[config.mk]
export PLATFORM = asap7
export DESIGN_NAME = m_store_unit
export DESIGN_NICKNAME = d
export VERILOG_FILES = /design/src/rtl/m_store_unit_pkg.sv /design/src/rtl/m_store_unit_store_lane_align.sv /design/src/rtl/m_store_unit.sv
export SDC_FILE = /design/constraint.sdc
export NUM_CORES = 1
export LEC_CHECK = 0
export BUFFER_PORTS_ARGS = -buffer_cell BUFx3_ASAP7_75t_R
export CELL_PAD_IN_SITES_DETAIL_PLACEMENT = 1
export CELL_PAD_IN_SITES_GLOBAL_PLACEMENT = 2
export CORE_ASPECT_RATIO = 1.2
export CORE_MARGIN = 0.75
export CORE_UTILIZATION = 33
export CORNER = TC
export CTS_BUF_LIST = BUFx2_ASAP7_75t_R
export DETAILED_ROUTE_END_ITERATION = 12
export PLACE_DENSITY_LB_ADDON = 0.1
export SYNTH_ARGS = -nofsm -noshare
export SYNTH_HDL_FRONTEND = slang
export SYNTH_SLANG_ARGS = --single-unit
export TNS_END_PERCENT = 5
[constraint.sdc]
# times in ps, capacitances in fF
create_clock -name clk -period 308 [get_ports clk]
set_input_delay 61.6 -clock clk [delete_from_list [all_inputs] [get_ports clk]]
set_output_delay 61.6 -clock clk [all_outputs]
set_load 10 [all_outputs]
[src/rtl/m_store_unit_pkg.sv]
// m_store_unit_pkg: shared definitions for the M-stage store issue unit.
//   - st_type encodings (ST_NONE/ST_SB/ST_SH/ST_SW)
//   - AdES exception code for the CP0 path
//   - data-memory and timer window address map
//   - FSM state encodings (IDLE/BUSY)
//   - store_range_err(): address-map legality check used when the
//     STORE_RANGE_CHK_EN macro is defined
package m_store_unit_pkg;

    typedef enum logic [1:0] {
        ST_NONE = 2'd0,
        ST_SB   = 2'd1,
        ST_SH   = 2'd2,
        ST_SW   = 2'd3
    } st_type_t;

    localparam logic [4:0]  EXC_ADES = 5'd5;

    localparam logic [31:0] DM_TOP   = 32'h0000_2FFF;
    localparam logic [31:0] TC0_BASE = 32'h0000_7F00;
    localparam logic [31:0] TC1_BASE = 32'h0000_7F10;
    localparam logic [31:0] TC_SPAN  = 32'd12;
    localparam logic [31:0] TC_COUNT = 32'd8;

    localparam logic [0:0] IDLE = 1'b0;
    localparam logic [0:0] BUSY = 1'b1;

    // Legal targets: data memory, or a word store to a writable timer
    // register. Timer windows are word-only and the count register
    // (offset 8) is read-only.
    function automatic logic store_range_err(input logic [31:0] addr,
                                             input logic [1:0]  st_type);
        logic [31:0] off0;
        logic [31:0] off1;
        logic        in_dm;
        logic        in_tc0;
        logic        in_tc1;
        logic        tc_bad;
        off0   = addr - TC0_BASE;
        off1   = addr - TC1_BASE;
        in_dm  = (addr <= DM_TOP);
        in_tc0 = (addr >= TC0_BASE) && (off0 < TC_SPAN);
        in_tc1 = (addr >= TC1_BASE) && (off1 < TC_SPAN);
        tc_bad = (in_tc0 && (off0 == TC_COUNT)) ||
                 (in_tc1 && (off1 == TC_COUNT)) ||
                 ((in_tc0 || in_tc1) && (st_type != ST_SW));
        return !(in_dm || in_tc0 || in_tc1) || tc_bad;
    endfunction

endpackage

[src/rtl/m_store_unit_store_lane_align.sv]
// store_lane_align: combinational byte-lane steering for stores.
//   st_type    in  2   store width (ST_NONE/ST_SB/ST_SH/ST_SW)
//   addr_lo    in  2   low address bits
//   wdata      in  32  register value to store
//   data       out 32  data replicated into its byte lanes
//   byteen     out 4   byte enables
//   misaligned out 1   halfword/word not naturally aligned
module store_lane_align
    import m_store_unit_pkg::*;
(
    input  logic [1:0]  st_type,
    input  logic [1:0]  addr_lo,
    input  logic [31:0] wdata,
    output logic [31:0] data,
    output logic [3:0]  byteen,
    output logic        misaligned
);

    always_comb begin
        data       = '0;
        byteen     = '0;
        misaligned = 1'b0;
        case (st_type)
            ST_SB: begin
                data   = {4{wdata[7:0]}};
                byteen = 4'b0001 << addr_lo;
            end
            ST_SH: begin
                data       = {2{wdata[15:0]}};
                byteen     = addr_lo[1] ? 4'b1100 : 4'b0011;
                misaligned = addr_lo[0];
            end
            ST_SW: begin
                data       = wdata;
                byteen     = '1;
                misaligned = (addr_lo != 2'b00);
            end
            default: ;
        endcase
    end

endmodule

[src/rtl/m_store_unit.sv]
// m_store_unit: M-stage store issue unit with a one-entry store buffer.
// Validates the store address, aligns data into byte lanes and presents
// the buffered store to the data bus with a req/ack handshake.
// Optional feature: define STORE_RANGE_CHK_EN to add the data-memory /
// timer window range check to the AdES condition.
//   clk, reset  clock, asynchronous active-high reset
//   st_valid    M stage holds a store
//   st_type     0 none, 1 sb, 2 sh, 3 sw
//   st_addr     byte address
//   st_wdata    forwarded rt value
//   flush       kill the incoming store
//   stall       hold M stage and upstream
//   exc_ades    AdES for the incoming store
//   bus_req     buffered store valid
//   bus_addr    word-aligned address
//   bus_wdata   lane-aligned data
//   bus_byteen  byte enables
//   bus_ack     bus consumed the request this cycle
module m_store_unit
    import m_store_unit_pkg::*;
(
    input  logic        clk,
    input  logic        reset,
    input  logic        st_valid,
    input  logic [1:0]  st_type,
    input  logic [31:0] st_addr,
    input  logic [31:0] st_wdata,
    input  logic        flush,
    output logic        stall,
    output logic        exc_ades,
    output logic        bus_req,
    output logic [31:0] bus_addr,
    output logic [31:0] bus_wdata,
    output logic [3:0]  bus_byteen,
    input  logic        bus_ack
);

    logic [0:0]  state;
    logic [31:0] lane_data;
    logic [3:0]  lane_byteen;
    logic        misaligned;
    logic        out_of_range;
    logic        store_present;
    logic        accept;

    store_lane_align u_align (
        .st_type    (st_type),
        .addr_lo    (st_addr[1:0]),
        .wdata      (st_wdata),
        .data       (lane_data),
        .byteen     (lane_byteen),
        .misaligned (misaligned)
    );

`ifdef STORE_RANGE_CHK_EN
    assign out_of_range = store_range_err(st_addr, st_type);
`else
    assign out_of_range = 1'b0;
`endif

    assign store_present = st_valid && (st_type != ST_NONE) && !flush;
    assign exc_ades      = store_present && (misaligned || out_of_range);
    // An ack in the same cycle frees the buffer, so the new store can
    // reload it without a bubble.
    assign stall         = store_present && !exc_ades && (state == BUSY) && !bus_ack;
    assign accept        = store_present && !exc_ades && !stall;
    assign bus_req       = (state == BUSY);

    always_ff @(posedge clk or posedge reset) begin
        if (reset) begin
            state      <= IDLE;
            bus_addr   <= '0;
            bus_wdata  <= '0;
            bus_byteen <= '0;
        end else if (accept) begin
            state      <= BUSY;
            bus_addr   <= {st_addr[31:2], 2'b00};
            bus_wdata  <= lane_data;
            bus_byteen <= lane_byteen;
        end else if ((state == BUSY) && bus_ack) begin
            state <= IDLE;
        end
    end

endmodule

==> impl_summary.log, run 1 <==
[metrics] insertion delay of the later-clocked pin in the worst-skew pair: 65 ps
[metrics] iteration count of the initial detailed-routing pass: 2
[metrics] Clock Skews: 6.83 ps
[metrics] portion of the post-synthesis area used by sequential elements: 0.480
[metrics] chip height: 15.4 um
[metrics] half-perimeter wire length after detailed placement: 1040 um
[metrics] total power divided by cell area: 14300 nW/um2
[metrics] Synth-to-Final Area Change: 33.7%
[metrics] clock root buffer: BUFx2_ASAP7_75t_R
[metrics] most common cell after layout, fill and taps aside: BUFx3_ASAP7_75t_R
[metrics] number of global-route vias before repair: ~4300
[metrics] I/O pin count: 142
[metrics] count of maximum capacitance violations: 0
[metrics] Clock transition at path regs: 34 ps
[metrics] global placer's final weighted congestion: 0.540
[metrics] Max FO, Critical Path: 17
[metrics] worst slack on hold paths: ~4.5 ps
[metrics] number of buffers created by CTS: 9
[metrics] initial DRC count: about 110
[metrics] area share of the largest cell type after synthesis: 0.480
[metrics] fraction of final layout cells with drive strength greater than 1: 0.428
[metrics] filler cell count in the final layout: 1078
[metrics] vias per cell: approximately 6.2
[metrics] # H-tree levels: 3
[metrics] transition time of the tightest slew-check pin: 126 ps
[metrics] via count: 4255
[metrics] Ys Warns: 1
[metrics] largest buffer count on any clock path: 2
[metrics] CTS tree: done
[metrics] net count of the finished layout: 650
[metrics] synthesized area divided by synthesized cell count: 0.139 um2
[metrics] Synth Register Bits: 67
[metrics] worst min path class: primary input to asynchronous set/reset pin
[metrics] largest net degree at the start of global routing: 57
[metrics] ANT cells: 0
[metrics] M3 WL post-DR: 716 um
[metrics] Setup Viol. Count Final: 0
[metrics] static leakage: 49.3 nW
[metrics] arrival time of data at the critical path endpoint: 228 ps
[metrics] number of pins with negative max-slew slack in the final report: 0
[metrics] biggest area consumer among synthesized cells: DFFASRHQNx1_ASAP7_75t_R
[metrics] Hold Violations, Final: 0
[metrics] number of buffers inserted by port buffering: 139
[metrics] setup repair after global routing missed its margin: no
[metrics] post-synthesis cell type count: 23
[metrics] remaining max-slew budget at the tightest pin: 0.606
[metrics] total die area: around 200 um2
[metrics] Crit Path Category: primary input to primary output
[metrics] Overflow after GRT: 0
[metrics] number of instances in the synthesized netlist: 381
[metrics] effective utilization at floorplan: 0.334
[metrics] post-cts gate resize count: 0
[metrics] sort of element at the start of the critical path: primary input
[metrics] Async SR Flop Fraction: 1.00
[metrics] global-route wire length before repair: 2160 um
[metrics] CP endpoint kind: primary output
[metrics] ranking of synthesized cells by area: DFFASRHQNx1_ASAP7_75t_R 48%, AO21x1_ASAP7_75t_R 14%, OA21x2_ASAP7_75t_R 9.6%
[metrics] quantity of hold-fixing buffers added after cts: 0
[metrics] top library cells by usage in the layout, fill and taps aside: 144 x BUFx3_ASAP7_75t_R, 85 x AO21x1_ASAP7_75t_R, 71 x INVx1_ASAP7_75t_R, 67 x DFFASRHQNx1_ASAP7_75t_R, 67 x TIEHIx1_ASAP7_75t_R
[metrics] drt total wl: 1420 um
[metrics] all-layer global routing usage: 0.0885
[metrics] DRC violations left: 0
[metrics] min Tclk post-route: 289 ps
[metrics] result of the run: completed
[metrics] postcts setup bufs: 0
[metrics] placeable core area: 158 um2
[metrics] antenna-violating nets left: 0
[metrics] post-synthesis instance area: 52.9 um2
[metrics] share of the clock period used by the worst path: 0.939
[metrics] M4 wire length: approximately 100 um
[metrics] maximum ir drop on the vdd rail: 2.14 mV
[metrics] number of cell rows: 51
[metrics] average detailed-routed wire length per instance: ~2.1 um
[metrics] endpoint required time on the critical path: around 250 ps
[metrics] M2 WL: 548 um
[metrics] prevailing post-synth register cell: DFFASRHQNx1_ASAP7_75t_R
[metrics] die width: 13.1 um
[metrics] number of sinks handled by clock tree synthesis: 67
[metrics] summed negative setup slack over all endpoints: 0 ps
[metrics] fmax: about 3.5 GHz
-- per-stage QoR --
stage | instances | cell area, um2 | total power, mW | utilization | setup WS, ps
floorplan | 448 | 55.8 | 0.751 | - | 27.9
global route | 686 | 70.7 | 1.05 | 0.447 | 13.4
finish | 686 | 70.7 | 1.01 | 0.447 | 18.7
CTS | 686 | 70.7 | 1.02 | 0.447 | 18.9
detailed placement | 670 | 69.6 | 0.892 | 0.439 | 10.4
global placement | 670 | 69.6 | 0.889 | 0.439 | 14.6
-- where the power goes --
part           total (mW)  internal [mW]  switching [mW]
sequential          0.325          0.308          0.0175
combinational       0.555          0.199           0.356
clock               0.134         0.0385          0.0957
-- flip-flops by register name, indices dropped and copies added, names as in the netlist --
register	cells
bus_wdata	32
bus_addr	30
bus_byteen	4
bus_req	1
-- worst max-delay path, cell delays in order --
cell and delay (ps):
BUFx3_ASAP7_75t_R 27, OR2x2_ASAP7_75t_R 42, AND4x1_ASAP7_75t_R 40, AND2x2_ASAP7_75t_R 23, BUFx3_ASAP7_75t_R 29
-- final timing paths --
kind                               start             to  slack (ps)  cells after the start
max                           st_type[1]          stall          19                      5
max reg2reg                      bus_req   bus_addr[16]          46                      5
min in group clk              st_addr[5]    bus_addr[5]           9                      2
min reg2reg                bus_byteen[3]  bus_byteen[3]          57                      1
min                                reset   bus_addr[21]           4                      2
max in group asynchronous          reset  bus_wdata[13]         202                      3
-- cell usage after synthesis, types with 2 or more instances --
cell / instances
INVx1_ASAP7_75t_R: 72
OA21x2_ASAP7_75t_R: 50
BUFx2_ASAP7_75t_R: 20
NAND2x1_ASAP7_75t_R: 2
OR2x2_ASAP7_75t_R: 3
AO21x1_ASAP7_75t_R: 85
AND4x1_ASAP7_75t_R: 18
AND2x2_ASAP7_75t_R: 19
BUFx4f_ASAP7_75t_R: 8
DFFASRHQNx1_ASAP7_75t_R: 67
AND3x1_ASAP7_75t_R: 2
AO211x2_ASAP7_75t_R: 8
BUFx6f_ASAP7_75t_R: 3
AO22x1_ASAP7_75t_R: 15
-- per-layer routing --
layer / track usage / part of all wire / up-vias
M5: 0.0318 / 0.040 / 0
M3: 0.184 / 0.50 / 237
M6: 0 / 0 / 0
M4: 0.0256 / 0.070 / 73
M7: 0 / 0 / -
M2: 0.190 / 0.39 / 2348
M1: - / - / 1597
-- cells by family (layout without fill, tap and decap cells) --
family	count (synthesis)	in the layout	share of synthesized area
flip-flops	67	67	0.480
other	2	69	0.00165
AO/OA/AOI/OAI	163	163	0.324
buffers and inverters	103	239	0.113
AND/OR/NAND/NOR	46	46	0.0816
-- cell type report --
cell class | instances | area, um2 | share of cell area
flip-flops and latches | 67 | 25.4 | 0.359
multi-input cells | 209 | 21.4 | 0.303
repair buffers | 151 | 13.6 | 0.193
inverters | 72 | 3.16 | 0.0447
tie cells | 69 | 3.02 | 0.0427
well taps | 102 | 2.97 | 0.0421
clock buffers | 10 | 0.729 | 0.0103
clock inverters | 6 | 0.394 | 0.00557
Note: power is estimated with default switching activity, not from simulation.
==> run 2, diff against run 1 <==
Settings changed: CORE_UTILIZATION 33 to 36.
Clock period 308 ps to 374 ps, I/O delays scaled along.
==> run 2 against run 1 <==
Die area fell by 7.5%; non-clock buffer count fell by 3; clock skew fell by 1.9 ps; utilization rose by 4.4 points; sequential share of layout area rose by 0.36 points; flip-flop and latch count did not move; largest power group unchanged; global-route usage rose by 0.27 points; first-iteration DRC count fell by 14%; cell area fell by 0.99%; sequential power fell by 18%.
==> impl_summary.log, run 2 (synthesized netlist as in run 1, its figures left out) <==
[metrics] result of the run: completed
[metrics] die width: 12.6 um (-3.8%)
[metrics] average detailed-routed wire length per instance: 2.00 um (-3.4%)
[metrics] chip height: 14.8 um (-3.8%)
[metrics] R2R Setup Slk: 84 ps (+38 ps)
[metrics] maximum ir drop on the vdd rail: 4.27 mV (+99%)
[metrics] initial DRC count: 96 (-14%)
[metrics] Net Switching: 0.382 mW (-19%)
[metrics] number of buffers created by CTS: 9 (unchanged)
[metrics] number of sinks handled by clock tree synthesis: 67 (unchanged)
[metrics] insertion delay of the later-clocked pin in the worst-skew pair: 62 ps (-3 ps)
[metrics] effective utilization at floorplan: 0.371 (+0.0365)
[metrics] worst stage delay on the critical path: 40 ps (-2 ps)
[metrics] all-layer global routing usage: 0.0912 (+0.00274)
[metrics] clock root buffer: BUFx2_ASAP7_75t_R
[metrics] endpoint required time on the critical path: 299 ps (+53 ps)
[metrics] arrival time of data at the critical path endpoint: 241 ps (+14 ps)
[metrics] termination of the worst setup path: stall
[metrics] worst reg2reg endpoint: bus_addr[19]
[metrics] static leakage: 48.3 nW (-2.2%)
[metrics] CP endpoint kind: primary output
[metrics] min Tclk post-route: 316 ps
[metrics] Setup Viol. Count Final: 0 (unchanged)
[metrics] remaining max-slew budget at the tightest pin: 0.468 (-0.137)
[metrics] Overflow after GRT: 0 (unchanged)
[metrics] sort of element at the start of the critical path: primary input
[metrics] largest net degree at the start of global routing: 67 (+18%)
[metrics] I/O pin count: 142 (unchanged)
[metrics] total die area: 186 um2 (-7.5%)
[metrics] total power divided by cell area: 11900 nW/um2 (-17%)
[metrics] Top cell by count, worst path: BUFx3_ASAP7_75t_R
[metrics] half-perimeter wire length after detailed placement: 1020 um (-2.7%)
[metrics] number of pins with negative max-slew slack in the final report: 0 (unchanged)
[metrics] R2R Path Start: bus_req
[metrics] worst reg2reg path depth: 5 (unchanged)
[metrics] placeable core area: 143 um2 (-9.9%)
[metrics] # H-tree levels: 3 (unchanged)
[metrics] Internal Power: 0.449 mW (-17%)
[metrics] share of the clock period used by the worst path: 0.846
[metrics] Max FO, Critical Path: 11 (-6)
[metrics] setup repair after global routing missed its margin: no
[metrics] summed negative setup slack over all endpoints: 0 ps (unchanged)
[metrics] global-route wire length before repair: 2150 um (-0.56%)
[metrics] Synth-to-Final Area Change: 32.4%
[metrics] drt total wl: 1360 um (-4.6%)
[metrics] post-cts gate resize count: 0 (unchanged)
[metrics] clock group share of total power: 0.133 (about the same)
[metrics] fraction of final layout cells with drive strength greater than 1: 0.425 (-0.00295)
[metrics] filler cell count in the final layout: 1044 (-3.2%)
[metrics] number of cell rows: 48 (-5.9%)
[metrics] count of maximum capacitance violations: 0 (unchanged)
[metrics] total power draw: 0.832 mW (-18%)
[metrics] chain of cells forming the critical path: BUFx3 > AO21x1 > NAND2x1 > AND4x1 > AND2x2 > BUFx3
[metrics] post-detailed-placement cell area: 68.9 um2 (-1.0%)
[metrics] worst min path class: primary input to flip-flop
[metrics] postcts setup bufs: 0 (unchanged)
[metrics] Clock Skews: 4.97 ps (-1.86 ps)
[metrics] largest buffer count on any clock path: 2 (unchanged)
[metrics] number of buffers inserted by port buffering: 139 (unchanged)
[metrics] relative contribution of combinational cells to total power: 0.545 (-0.002)
[metrics] vias per cell: 6.20 (about the same)
[metrics] antenna-violating nets left: 0 (unchanged)
[metrics] net count of the finished layout: 647 (-0.46%)
[metrics] transition time of the tightest slew-check pin: 170 ps (+43.9 ps)
[metrics] quantity of hold-fixing buffers added after cts: 0 (unchanged)
[metrics] Final Cell Area: 70.0 um2 (-0.99%)
[metrics] most common cell after layout, fill and taps aside: BUFx3_ASAP7_75t_R
[metrics] sw frac: 0.460 (-0.00319)
[metrics] ANT cells: 0 (unchanged)
[metrics] biggest regs: bus_wdata (32), bus_addr (30), bus_byteen (4)
[metrics] relative contribution of sequential cells to total power: 0.322 (about the same)
[metrics] number of global-route vias before repair: 4200 (-2.0%)
[metrics] DRC violations left: 0 (unchanged)
[metrics] Largest register FFs: 32 (unchanged)
[metrics] global placer's final weighted congestion: 0.530 (-1.9%)
[metrics] CTS tree: done
[metrics] via count: 4199 (-1.3%)
[metrics] iteration count of the initial detailed-routing pass: 2 (unchanged)
[metrics] Clock transition at path regs: 35 ps (about the same)
[metrics] Largest Register: bus_wdata
[metrics] slowest library cell on the worst path: AND4x1_ASAP7_75t_R
[metrics] Crit Path Category: primary input to primary output
[metrics] first element of the critical path: st_type[0]
[metrics] top library cells by usage in the layout, fill and taps aside: 146 x BUFx3_ASAP7_75t_R, 85 x AO21x1_ASAP7_75t_R, 71 x INVx1_ASAP7_75t_R, 67 x DFFASRHQNx1_ASAP7_75t_R, 67 x TIEHIx1_ASAP7_75t_R
[metrics] fmax: 3.16 GHz
[metrics] Hold Violations, Final: 0 (unchanged)
==> run 2: power groups by stage <==
stage	sequential [mW]	combinational, mW	clock, mW
floorplan	0.273	0.345	0
global placement	0.274	0.454	0
detailed placement	0.275	0.456	0
CTS	0.268	0.457	0.114
global route	0.271	0.469	0.121
finish	0.268	0.454	0.110
==> run 2: final cells by class <==
cell class / instances / area [um2] / area share
Sequential cell: 67 / 25.4 / 0.363
Tie cell: 69 / 3.02 / 0.0431
Clock inverter: 5 / 0.350 / 0.00500
Multi-Input combinational cell: 209 / 21.4 / 0.306
Tap cell: 96 / 2.80 / 0.0400
Clock buffer: 11 / 0.802 / 0.0115
Inverter: 72 / 3.16 / 0.0452
Timing Repair Buffer: 148 / 13.1 / 0.187
==> run 2: stage by stage <==
step / util / setup WS (ps) / hold WS [ps] / instances
floorplan: - / 67.5 / 56.1 / 448
global placement: 0.482 / 40.8 / 58.0 / 661
detailed placement: 0.482 / 37.0 / 58.7 / 661
CTS: 0.491 / 57.2 / 20.6 / 677
global route: 0.491 / 52.8 / 16.8 / 677
finish: 0.491 / 57.8 / 25.4 / 677
==> run 2: how the worst min path moves through the flow <==
| stage | from | end | slack [ps] | cells after the start |
|---|---|---|---|---|
| after floorplan | bus_byteen[3] | bus_byteen[3] | 56 | 1 |
| after global placement | bus_byteen[3] | bus_byteen[3] | 58 | 1 |
| after detailed placement | bus_byteen[3] | bus_byteen[3] | 59 | 1 |
| after CTS | st_addr[24] | bus_addr[24] | 21 | 2 |
| after global routing | st_addr[30] | bus_addr[30] | 17 | 2 |
| final | st_addr[22] | bus_addr[22] | 25 | 2 |
==> run 2: worst max-delay path: cells and delay by family <==
kind	cells	cell delay (ps)
simple gates	3	82
compound gates	1	30
buf+inv	2	52
==> run 2: per-layer routing <==
metal / vias up / track usage / routed length [um]
M6: 0 / 0 / 0
M4: 72 / 0.0269 / 99
M3: 237 / 0.183 / 661
M7: - / 0 / 0
M1: 1591 / - / -
M2: 2299 / 0.203 / 538
M5: 0 / 0.0326 / 56
==> run 3, diff against run 2 <==
Settings changed: ABC_AREA set to 1, CORE_UTILIZATION 36 to 35.
Clock period 374 ps to 305 ps, I/O delays scaled along.
==> run 3 against run 2 <==
Count of clock-buffer cells in the layout rose by 2; largest cell class is now multi-input combinational cells; largest power group unchanged; clock skew rose by 0.22 ps; critical path depth fell by 2.
==> impl_summary.log, run 3 <==
[metrics] area of combinational cells with multiple inputs: 32.8 um2 (+53%)
[metrics] sw frac: 0.499 (+0.0396)
[metrics] synthesized area divided by synthesized cell count: 0.138 um2 (-0.53%)
[metrics] setup repair after global routing missed its margin: no
[metrics] fraction of final layout cells with drive strength greater than 1: 0.261 (-0.164)
[metrics] number of buffers created by CTS: 9 (unchanged)
[metrics] total power divided by cell area: 12100 nW/um2 (+1.5%)
[metrics] share of the clock period used by the worst path: 0.929
[metrics] transition time of the tightest slew-check pin: 161 ps (-9.16 ps)
[metrics] count of maximum capacitance violations: 0 (unchanged)
[metrics] endpoint required time on the critical path: 244 ps (-55 ps)
[metrics] number of global-route vias before repair: 4817 (+15%)
[metrics] initial DRC count: 81 (-16%)
[metrics] summed negative setup slack over all endpoints: 0 ps (unchanged)
[metrics] number of sinks handled by clock tree synthesis: 67 (unchanged)
[metrics] largest net degree at the start of global routing: 68 (+1.5%)
[metrics] Synth Register Bits: 67 (unchanged)
[metrics] top library cells by usage in the layout, fill and taps aside: 147 x BUFx3_ASAP7_75t_R, 97 x INVx1_ASAP7_75t_R, 70 x NOR2x1_ASAP7_75t_R, 67 x DFFASRHQNx1_ASAP7_75t_R, 67 x TIEHIx1_ASAP7_75t_R
[metrics] number of pins with negative max-slew slack in the final report: 0 (unchanged)
[metrics] min Tclk post-route: 283 ps
[metrics] antenna-violating nets left: 0 (unchanged)
[metrics] FF+latch area: 25.4 um2 (unchanged)
[metrics] R2R Setup Slk: 51 ps (-32 ps)
[metrics] chip height: 16.6 um (+12%)
[metrics] half-perimeter wire length after detailed placement: 1150 um (+13%)
[metrics] number of instances in the synthesized netlist: 481 (+26%)
[metrics] total die area: 234 um2 (+26%)
[metrics] Clock transition at path regs: 35 ps (about the same)
[metrics] sort of element at the start of the critical path: flip-flop
[metrics] Hold Violations, Final: 0 (unchanged)
[metrics] Async SR Flop Fraction: 1.00 (unchanged)
[metrics] post-synthesis instance area: 66.4 um2 (+26%)
[metrics] clock group share of total power: 0.136 (+0.003)
[metrics] Clock Skews: 5.19 ps (+0.217 ps)
[metrics] worst reg2reg path depth: 4 (-1)
[metrics] drt total wl: 1580 um (+16%)
[metrics] arrival time of data at the critical path endpoint: 222 ps (-19 ps)
[metrics] die width: 14.1 um (+12%)
[metrics] all-layer global routing usage: 0.0857 (-0.00554)
[metrics] Overflow after GRT: 0 (unchanged)
[metrics] Setup Viol. Count Final: 0 (unchanged)
[metrics] largest buffer count on any clock path: 2 (unchanged)
[metrics] insertion delay of the later-clocked pin in the worst-skew pair: 63 ps (about the same)
[metrics] post-synthesis cell type count: 27 (+17%)
[metrics] Synth-to-Final Area Change: 26.7%
[metrics] biggest regs: bus_wdata (32), bus_addr (30), bus_byteen (4)
[metrics] global-route wire length before repair: 2520 um (+17%)
[metrics] postcts setup bufs: 0 (unchanged)
[metrics] iteration count of the initial detailed-routing pass: 3 (+1)
[metrics] number of cell rows: 55 (+15%)
[metrics] Crit Path Category: flip-flop to primary output
[metrics] portion of the post-synthesis area used by sequential elements: 0.382 (-0.0978)
[metrics] vias per cell: 5.98 (-3.5%)
[metrics] biggest area consumer among synthesized cells: DFFASRHQNx1_ASAP7_75t_R
[metrics] global placer's final weighted congestion: 0.541 (+2.0%)
[metrics] cell depth of the worst hold path: 3 (+1)
[metrics] most common cell after layout, fill and taps aside: BUFx3_ASAP7_75t_R
[metrics] via count: 4714 (+12%)
[metrics] CTS tree: done
[metrics] dominant cell by count in the synthesized netlist: INVx1_ASAP7_75t_R
[metrics] filler cell count in the final layout: 1256 (+20%)
[metrics] average detailed-routed wire length per instance: 2.00 um (about the same)
[metrics] worst reg2reg endpoint: bus_addr[15]
[metrics] area share of the largest cell type after synthesis: 0.382 (-0.0978)
[metrics] post-placement cell count: 772 (+17%)
[metrics] placeable core area: 186 um2 (+30%)
[metrics] startpoint of the worst hold path: st_addr[2]
[metrics] chain of cells forming the critical path: NOR2x2 > INVx3 > NOR2x1 > BUFx3
[metrics] relative contribution of sequential cells to total power: 0.316 (-0.006)
[metrics] Max FO, Critical Path: 4 (-7)
[metrics] effective utilization at floorplan: 0.357 (-0.0135)
[metrics] Net Switching: 0.507 mW (+32%)
[metrics] Ys Warns: 1 (unchanged)
[metrics] clock root buffer: BUFx2_ASAP7_75t_R
[metrics] I/O pin count: 142 (unchanged)
[metrics] static leakage: 54.1 nW (+12%)
[metrics] Largest register FFs: 32 (unchanged)
[metrics] # H-tree levels: 3 (unchanged)
[metrics] R2R Path Start: bus_req
[metrics] Cell Count, Final, Fillers Out: 788 (+16%)
[metrics] ANT cells: 0 (unchanged)
[metrics] CP endpoint kind: primary output
[metrics] worst stage delay on the critical path: 72 ps (+32 ps)
[metrics] net count of the finished layout: 744 (+15%)
[metrics] number of buffers inserted by port buffering: 139 (unchanged)
[metrics] result of the run: completed
[metrics] remaining max-slew budget at the tightest pin: 0.497 (+0.0286)
[metrics] slowest library cell on the worst path: DFFASRHQNx1_ASAP7_75t_R
[metrics] worst min path class: primary input to flip-flop
[metrics] Largest Register: bus_wdata
[metrics] ranking of synthesized cells by area: DFFASRHQNx1_ASAP7_75t_R 38%, NOR3x1_ASAP7_75t_R 14%, AOI21x1_ASAP7_75t_R 10%
[metrics] maximum ir drop on the vdd rail: 2.29 mV (-46%)
[metrics] prevailing post-synth register cell: DFFASRHQNx1_ASAP7_75t_R
[metrics] top cells by instance count after synthesis: 99 x INVx1_ASAP7_75t_R, 71 x NOR2x1_ASAP7_75t_R, 67 x DFFASRHQNx1_ASAP7_75t_R
[metrics] relative contribution of combinational cells to total power: 0.549 (+0.004)
[metrics] fmax: 3.53 GHz
[metrics] Internal Power: 0.508 mW (+13%)
[metrics] DRC violations left: 0 (unchanged)
[metrics] worst hold endpoint: bus_addr[2]
## run 3: cell types whose count changed in the layout (fill, tap and decap cells not counted), moves of 37 or more
cell | before | now
AOI21x1_ASAP7_75t_R | 1 | 59
NOR3x1_ASAP7_75t_R | 0 | 57
OA21x2_ASAP7_75t_R | 50 | 1
AO21x1_ASAP7_75t_R | 85 | 1
OAI21x1_ASAP7_75t_R | 1 | 38
NOR2x1_ASAP7_75t_R | 1 | 70
## run 3: layout make-up
type                    count  share of cell area
clock buffers              13              0.0113
clock inverters             3             0.00225
inverters                 100              0.0527
multi-input cells         273               0.390
flip-flops and latches     67               0.302
well taps                 110              0.0381
tie cells                  69              0.0359
repair buffers            153               0.168
## run 3: through the flow
stage	total power, mW	util	worst slack [ps]	area [um2]	hold slack [ps]
floorplan	0.754	-	3.94	69.4	69.7
global placement	0.886	0.446	29.6	82.9	66.8
detailed placement	0.889	0.446	29.1	82.9	66.5
CTS	1.03	0.452	9.53	84.1	5.72
global route	1.06	0.452	5.89	84.1	2.46
finish	1.01	0.452	21.7	84.1	12.4
## run 3: cells by family after synthesis
kind of cell	Yosys count	synth area share
other cells	2	0.00132
simple gates	160	0.286
compound gates	113	0.207
buf+inv	139	0.123
flops	67	0.382
## run 3: what timing repair did
item | CTS | global route
resized for setup | 0 | 1
hold buffers | 0 | 0
setup endpoints to repair | 0 | 1
## run 3: worst max path at each step
stage | cells after the start | slack, ps | startpoint | endpoint
after floorplan | 8 | 4 | st_type[0] | stall
after detailed placement | 8 | 29 | st_type[1] | bus_wdata[31]
after CTS | 4 | 10 | bus_req | stall
after global placement | 6 | 30 | st_type[1] | bus_wdata[12]
after global routing | 4 | 6 | bus_req | stall
final | 4 | 22 | bus_req | stall
## run 3: worst max-delay path, delay by kind of cell, from the launching register on
family	cells	cell delay (ps)
simple gates	2	38
flops	1	72
buf+inv	2	47
## run 3: power by group through the flow
stage               clock network (mW)  logic (mW)  registers (mW)
global route                     0.154       0.579           0.323
floorplan                            0       0.427           0.327
global placement                     0       0.558           0.328
CTS                              0.145       0.562           0.320
detailed placement                   0       0.560           0.328
finish                           0.138       0.556           0.320
## run 3: metal layers
metal  part of all wire  GRT usage  wire length (um)
M2                 0.39      0.190               620
M7                    0          0                 0
M5                0.039     0.0316                62
M4                0.074     0.0273               117
M3                 0.49      0.171               775
M6                    0          0                 0
